[config.mk]
export PLATFORM = asap7
export DESIGN_NAME = branch_resolve_bht
export DESIGN_NICKNAME = d
export VERILOG_FILES = /design/src/rtl/branch_resolve_bht.sv
export SDC_FILE = /design/constraint.sdc
export NUM_CORES = 1
export LEC_CHECK = 0
export BUFFER_PORTS_ARGS = -buffer_cell BUFx2_ASAP7_75t_R
export CAP_MARGIN = 15
export CORE_ASPECT_RATIO = 0.9
export CORE_MARGIN = 1
export CORE_UTILIZATION = 38
export CORNER = BC
export CTS_BUF_LIST = BUFx8_ASAP7_75t_R BUFx16f_ASAP7_75t_R
export CTS_CLUSTER_DIAMETER = 50
export DETAILED_ROUTE_END_ITERATION = 12
export SLEW_MARGIN = 25
export SYNTH_ARGS = -nofsm -noshare
export SYNTH_HDL_FRONTEND = slang
export SYNTH_SLANG_ARGS = --single-unit
[constraint.sdc]
# times in ps, capacitances in fF
create_clock -name clk -period 580 [get_ports clk]
set_input_delay 116 -clock clk [delete_from_list [all_inputs] [get_ports clk]]
set_output_delay 116 -clock clk [all_outputs]
set_load 0.5 [all_outputs]
[src/rtl/branch_resolve_bht.sv]
`default_nettype none
// ============================================================================
//  Module   : branch_resolve_bht
//  Purpose  : Conditional-branch resolution unit with a 2-bit saturating
//             branch history table. It predicts from the fetch PC and resolves
//             a branch with a one-cycle registered result. It also counts
//             resolved branches and mispredictions.
//  Revision : 1.0  initial release
// ============================================================================
module branch_resolve_bht #(
   parameter int XLEN        = 32,
   parameter int BHT_ENTRIES = 16,
   parameter int CNT_W       = 32
) (
   input  logic             clk,
   input  logic             reset,
   // fetch-side prediction
   input  logic [XLEN-1:0]  p_pc,
   output logic             p_taken,
   // resolve request
   input  logic             r_valid,
   input  logic [XLEN-1:0]  r_pc,
   input  logic [2:0]       r_funct3,
   input  logic [XLEN-1:0]  r_rv1,
   input  logic [XLEN-1:0]  r_rv2,
   input  logic [XLEN-1:0]  r_imm,
   input  logic             r_pred,
   // registered resolve result
   output logic             o_valid,
   output logic             o_taken,
   output logic [XLEN-1:0]  o_next_pc,
   output logic             o_mispredict,
   output logic             o_illegal,
   output logic             o_misalign,
   // performance counters
   output logic [CNT_W-1:0] br_count,
   output logic [CNT_W-1:0] mis_count
);

   localparam int IDX_W = $clog2(BHT_ENTRIES);

   // Branch type encodings carried in funct3
   localparam logic [2:0] F3_BEQ  = 3'b000;
   localparam logic [2:0] F3_BNE  = 3'b001;
   localparam logic [2:0] F3_BLT  = 3'b100;
   localparam logic [2:0] F3_BGE  = 3'b101;
   localparam logic [2:0] F3_BLTU = 3'b110;
   localparam logic [2:0] F3_BGEU = 3'b111;

   // Counter reset state: weakly not-taken
   localparam logic [1:0] CNT_WNT = 2'b01;
   localparam logic [1:0] CNT_ST  = 2'b11;
   localparam logic [1:0] CNT_SNT = 2'b00;

   logic [1:0]       bht_q [BHT_ENTRIES];

   logic             valid_q;
   logic             taken_q;
   logic [XLEN-1:0]  next_pc_q;
   logic             mispredict_q;
   logic             illegal_q;
   logic             misalign_q;
   logic [CNT_W-1:0] br_count_q;
   logic [CNT_W-1:0] mis_count_q;

   logic [IDX_W-1:0] p_idx;
   logic [IDX_W-1:0] r_idx;
   logic             cond;
   logic             legal;
   logic             taken_d;
   logic [XLEN-1:0]  target;
   logic [XLEN-1:0]  fallthrough;
   logic [XLEN-1:0]  next_pc_d;
   logic             mispredict_d;
   logic             misalign_d;
   logic [1:0]       cnt_cur;
   logic [1:0]       cnt_d;
   logic             unused_ok;

   // Word-aligned PC bits select the predictor entry on both ports
   assign p_idx = p_pc[IDX_W+1:2];
   assign r_idx = r_pc[IDX_W+1:2];

   // Prediction reads the stored value; a same-cycle update shows next cycle
   assign p_taken = bht_q[p_idx][1];

   // Only the index bits of the fetch PC matter to the predictor
   assign unused_ok = &{1'b0, p_pc[XLEN-1:IDX_W+2], p_pc[1:0]};

   // Evaluate branch condition, legality and next-PC candidates
   always_comb begin
      cond  = 1'b0;
      legal = 1'b1;
      unique case (r_funct3)
         F3_BEQ  : cond = (r_rv1 == r_rv2);
         F3_BNE  : cond = (r_rv1 != r_rv2);
         F3_BLT  : cond = ($signed(r_rv1) <  $signed(r_rv2));
         F3_BGE  : cond = ($signed(r_rv1) >= $signed(r_rv2));
         F3_BLTU : cond = (r_rv1 <  r_rv2);
         F3_BGEU : cond = (r_rv1 >= r_rv2);
         default : legal = 1'b0;
      endcase
      taken_d      = legal & cond;
      target       = r_pc + r_imm;
      fallthrough  = r_pc + XLEN'(4);
      next_pc_d    = taken_d ? target : fallthrough;
      // Illegal encodings never count as a misprediction
      mispredict_d = legal & (taken_d ^ r_pred);
      misalign_d   = taken_d & (target[1:0] != 2'b00);
   end

   // Saturating increment/decrement of the resolved entry
   always_comb begin
      cnt_cur = bht_q[r_idx];
      cnt_d   = cnt_cur;
      if (taken_d) begin
         if (cnt_cur != CNT_ST) cnt_d = cnt_cur + 2'd1;
      end else begin
         if (cnt_cur != CNT_SNT) cnt_d = cnt_cur - 2'd1;
      end
   end

   // Predictor table: reset to WNT, updated only by legal resolves
   always_ff @(posedge clk) begin
      if (reset) begin
         for (int i = 0; i < BHT_ENTRIES; i++) begin
            bht_q[i] <= CNT_WNT;
         end
      end else if (r_valid && legal) begin
         bht_q[r_idx] <= cnt_d;
      end
   end

   // Result register: flags gated by r_valid so they read 0 when idle
   always_ff @(posedge clk) begin
      if (reset) begin
         valid_q      <= 1'b0;
         taken_q      <= 1'b0;
         next_pc_q    <= '0;
         mispredict_q <= 1'b0;
         illegal_q    <= 1'b0;
         misalign_q   <= 1'b0;
      end else begin
         valid_q      <= r_valid;
         taken_q      <= r_valid & taken_d;
         mispredict_q <= r_valid & mispredict_d;
         illegal_q    <= r_valid & ~legal;
         misalign_q   <= r_valid & misalign_d;
         // Next PC keeps its last value between results
         if (r_valid) next_pc_q <= next_pc_d;
      end
   end

   // Performance counters, wrapping naturally at their width
   always_ff @(posedge clk) begin
      if (reset) begin
         br_count_q  <= '0;
         mis_count_q <= '0;
      end else if (r_valid && legal) begin
         br_count_q  <= br_count_q + CNT_W'(1);
         mis_count_q <= mis_count_q + CNT_W'(mispredict_d);
      end
   end

   assign o_valid      = valid_q;
   assign o_taken      = taken_q;
   assign o_next_pc    = next_pc_q;
   assign o_mispredict = mispredict_q;
   assign o_illegal    = illegal_q;
   assign o_misalign   = misalign_q;
   assign br_count     = br_count_q;
   assign mis_count    = mis_count_q;

endmodule
`default_nettype wire

# == Word level (Yosys, flattened, before mapping) ==
# Memories as Yosys holds them, arrays and structs flattened.
# Cells that the tools add are included.
# word_totals
register_bits,101
latchBits,0
ram_bits,32
romBits,0
input_bits,167
elab_cells,56
memories,1
# classes
n_addsub,6
mul,0
div_mod_pow,0
order_cmp,4
eq_ne,8
shifts,0
mux,14
bitwise,9
n_reduce_logical,6
# memory_table
memory,depth,width,read_ports,rd_ports_with_merged_regs,wr,line_no,text
bht_q,16,2,2,0,16,55,logic [1:0] bht_q [BHT_ENTRIES];
# op_table
cell,count
>= comparator 32 bit,2
< comparator 32 bit,2
adder 32 x 1 -> 32 bit,1
"adder 32 x 1 -> 32 bit, second input constant",1
"adder 32 x 3 -> 32 bit, second input constant",1
adder 32 bit,1
== test 32 bit,1
two-way mux 32 bit,1
inequality test 32 bit,1
"== test 3 bit, second input constant",4
two-way mux 2 bit,4
bitwise AND 1 bit,7
two-way mux 1 bit,7
case mux 1 bit (6 select lines),1
OR reduction 6 bit,1
two-way mux 4 bit,1
nonzero test 2 bit,2
"== test 3 x 1 -> 1 bit, second input constant",1
zero test 3 bit,1
"adder 2 x 1 -> 2 bit, second input constant",1
"inequality test 2 bit, second input constant",1
OR reduction 2 bit,1
"subtractor 2 x 1 -> 2 bit, second input constant",1
logical AND 1 bit,1
other kinds (2),2

# == Depth between registers and ports, before layout ==
# depth
depth_word,9
ltp_mapped,15

# == Worst setup path after synthesis ==
# No wires, ideal clock.
# synth_path
path_type,input port to flip-flop
from,in r_pc[3]
to,"reg next_pc_q[31], in the netlist o_next_pc[31]"
setup_time_ps,15.4
arrival_ps,427.8
setup_slack_ps,136.8
stages,12
path_buffers,1
path_cell_list,BUFx2 -> AND5x1 -> AND3x1 -> AND3x2 -> AND5x1 -> AND5x2 -> AND3x1 -> AND3x1 -> AND3x1 -> XOR2x1 -> OR3x1 -> AND4x1
# synth_between
elab_chain_len,2
# synth_lines
item,line_no,text
from (decl),22,"input logic [XLEN-1:0] r_pc,"
adder 32 x 3 -> 32 bit or adder 32 bit (tied branches),"105, 104",
two-way mux 32 bit *,106,next_pc_d = taken_d ? target : fallthrough;
to (signal assigned),150,if (r_valid) next_pc_q <= next_pc_d;
to (decl),59,logic [XLEN-1:0] next_pc_q;
# Mark *: on every way between the ends. The rest lies on a longest branch, timed or not.
# A chain may end at the register's enable or synchronous reset.

# == Worst setup path after layout ==
# layout_path
from,in r_rv1[29]
to,"reg mis_count_q[27], in the netlist mis_count[27]"
# layout_between
elab_chain_len,6
# layout_lines
item,line_no,text
from (decl),24,"input logic [XLEN-1:0] r_rv1,"
>= comparator 32 bit (tied with other cells),100,F3_BGEU : cond = (r_rv1 >= r_rv2);
case mux 1 bit (6 select lines) *,94,unique case (r_funct3)
bitwise AND 1 bit *,103,taken_d = legal & cond;
bitwise XOR 1 bit *,108,mispredict_d = legal & (taken_d ^ r_pred);
bitwise AND 1 bit *,108,
adder 32 x 1 -> 32 bit *,161,mis_count_q <= mis_count_q + CNT_W'(mispredict_d);
to (signal assigned),161,
to (decl),64,logic [CNT_W-1:0] mis_count_q;
# Marked as above.

==> impl_metrics.json <==
{
  "status": "completed",
  "vdd_drop_max_uv": 5930,
  "overflow": 0,
  "core-area_um2": 412,
  "area_delta_synth_final_pct": 16.8,
  "r2r_start": "br_count[6]",
  "layout.nets": 1737,
  "placed_area_um2": 177,
  "hold_buffers": 0,
  "rows": 71,
  "cts_root_buf": "BUFx8",
  "path_delay_family": "simple AND/OR/NAND/NOR gates",
  "max_cap_violations": 0,
  "synth_ff_type": "DFFHQNx1",
  "final_area_um2": 185,
  "syn_avg_cell_area_um2": 0.117,
  "ctsHtreeMaxLevel": 4,
  "path_max_fanout": 24,
  "critPathLaunchType": "primary input",
  "ctsResizeCount": 0,
  "seq_area_frac_synth_pct": 24.4,
  "syn_area_um2": 159,
  "cts_sinks": 133,
  "worstMarginPinSlew_ps": 200,
  "rsz0062_at_grt": "false",
  "ys_types": 44,
  "synth_compound_area_share_pct": 23.6,
  "crit_type": "in -> reg",
  "numPortBuffers": 240,
  "synth_xor_area_share_pct": 11.6,
  "worst-r2r-setup-slack_ps": 184,
  "grt_pass1_wl_mm": 5.93,
  "die_h_um": 21.4,
  "via_per_inst": 7.35,
  "period_needed_ps": 427,
  "dr.first_iter.drc_count": 246,
  "ys_ff_latch": 133,
  "cts_setup_buffers": 0,
  "synth.net_count": 1527,
  "grt_max_degree": 78,
  "grt_use_total_pct": 9.00,
  "clockBufferDepth": 2,
  "cp_data_arrival_time_ps": 472,
  "synth_comb_area_leader": "simple AND/OR/NAND/NOR gates",
  "hold_violations": 0,
  "synth_top_area_share_pct": 24.4,
  "setup_violations": 0,
  "firstDrtPassIters": 4,
  "fin_setup_tns_ps": 0,
  "cp_num_buf_inv": 2,
  "dp_hpwl_mm": 2.99,
  "fin_crit_sh_pct": 73.6,
  "leakagePower_nw": 128,
  "grt_pass1_vias": 11900,
  "clock_latency_ps": 63,
  "antenna_left": 0,
  "netlist_top_cells_area": "DFFHQNx1 24%, XNOR2x2 6.9%, INVx1 6.1%",
  "clock_skew_ps": 9.18,
  "drt-wirelength-per-cell_um": 2.21,
  "slowest_delay_ps": 38,
  "die_w_um": 23.5,
  "cts_buffers": 17,
  "hp-class": "reg -> reg",
  "path_cells": "BUFx2 > XNOR2x2 > AND4x1 > AND3x1 > AND5x1 > AND3x1 > AO21x1 > OA211x2 > OA31x2 > OR3x1 > BUFx3 > OA31x2 > OA21x2",
  "power_mw": 1.24,
  "start_util_pct": 38.5,
  "synth_simple_gate_area_share_pct": 28.2,
  "syn_inst": 1358,
  "async_reset_ff_share_pct": 0,
  "setup_ws_ps": 153,
  "synthAdderAreaFrac_pct": 3.40,
  "antenna_cells": 0,
  "totalWireLength_mm": 3.81,
  "post-place-ws_ps": 94.7,
  "cts_tree": "built",
  "place_congestion": 0.547,
  "yosysWarningCount": 1,
  "r2r-end": "br_count[31]",
  "whs_endpoint": "o_next_pc[1]",
  "layout-drive-gt1-share_pct": 45.6,
  "path_clk_slew_ps": 12,
  "power_density_nw_per_um2": 6700,
  "drc": 0,
  "hold_start": "o_next_pc[1]",
  "endpoint_kind": "register",
  "maxSlewViolCount": 0,
  "pin_count": 269,
  "required_ps": 625,
  "max_slew_margin_pct": 37.5,
  "die_area_um2": 504,
  "r2r_cells": 11,
  "vias": 12700,
  "crit_slowest_cell": "BUFx3",
  "yosys.area.top_type": "DFFHQNx1",
  "fmax_mhz": 2340,
  "whs_path_depth": 1
}
==> cell families (layout without fill, tap and decap cells) <==
group,count (synthesis),in the layout
XOR/XNOR,115,115
AO/OA/AOI/OAI,314,314
buffers and inverters,278,501
adder cells (fa/ha/maj),40,40
flip-flops,133,133
AND/OR/NAND/NOR,478,478
==> state kept, by name, indices dropped and copies added, names as in the netlist <==
signal        cells
o_illegal         1
o_misalign        1
o_mispredict      1
bht_q            32
mis_count        32
o_next_pc        32
br_count         32
o_taken           1
o_valid           1
==> cell usage in the layout, fill, tap and decap left out, types with 3 or more instances in the layout <==
cell      count
OA211x2      53
AO22x1        7
DFFHQNx1    133
OA21x2       77
BUFx3         8
NOR3x1        6
AOI21x1      10
INVx1       219
BUFx2       240
AO221x1      13
BUFx8         6
AO31x2        5
AO211x2       3
AND2x2       84
AND4x1       39
OAI22x1       7
XOR2x2       44
OR5x1        10
OR2x2        36
OA31x2       12
XNOR2x2      68
NAND2x1      61
OR2x4         3
OAI21x1      26
NOR2x1       31
BUFx16f      22
MAJx2        38
AND5x1       18
OR3x1        62
OR4x1        30
OR4x2         5
AO32x1        4
AND3x1       84
AO21x1       76
OR3x4         4
INVx3         3
AOI211x1     16
==> cell usage after synthesis, drive strengths merged, types with 26 or more instances <==
library cell and number:
AND2 85, AND3 85, AND4 39, AO21 76
BUF 58, DFFHQN 133, INV 220, MAJ 38
NAND2 61, NOR2 31, OA21 77, OA211 53
OAI21 26, OR2 39, OR3 68, OR4 35
XNOR2 70, XOR2 45
==> worst max-delay path by stage <==
stage              start       endpoint  slack (ps)  cells after the start
6_report       r_rv1[29]  mis_count[27]         153                     13
3_5_place_dp   r_rv1[29]  mis_count[27]          95                     13
5_1_grt        r_rv1[29]  mis_count[25]         148                     13
3_3_place_gp   r_rv1[29]  mis_count[25]          96                     13
2_1_floorplan    r_pc[3]  o_next_pc[31]         137                     12
4_1_cts        r_rv1[29]  mis_count[27]         159                     13
==> layout make-up <==
type	instances	area, um^2
clock buffer	28	8.11
clock inverter	4	0.335
fill	2192	227
inverter	220	9.64
multi-input combinational	947	106
sequential	133	38.8
tap	142	4.14
timing repair buffer	249	18.3
==> through the flow <==
step / utilization (%) / std cells / hold WS [ps]
finish: 45.0 / 1723 / 43.6
global placement: 43.0 / 1691 / 42.0
floorplan: - / 1358 / 40.2
detailed placement: 43.0 / 1691 / 42.7
global route: 45.0 / 1723 / 45.0
CTS: 45.0 / 1723 / 44.0
==> power breakdown <==
part           switching (mW)  total, mW  leakage (nW)  internal (mW)
Sequential            0.00771      0.371          21.1          0.363
Clock                   0.178      0.576          8.33          0.398
Combinational           0.141      0.295          98.3          0.154
Total                   0.327       1.24           128          0.915
==> metal layers <==
layer / vias to the layer above / share of wire, % / wire length (um) / track usage, %
M6: 0 / 0 / 0 / 0
M7: - / 0 / 0 / 0
M4: 133 / 8.9 / 340 / 3.12
M5: 0 / 4.1 / 158 / 2.73
M1: 5109 / - / - / -
M2: 6792 / 44 / 1660 / 22.0
M3: 628 / 43 / 1650 / 16.2
No activity file was read; power rests on OpenSTA's default activity.
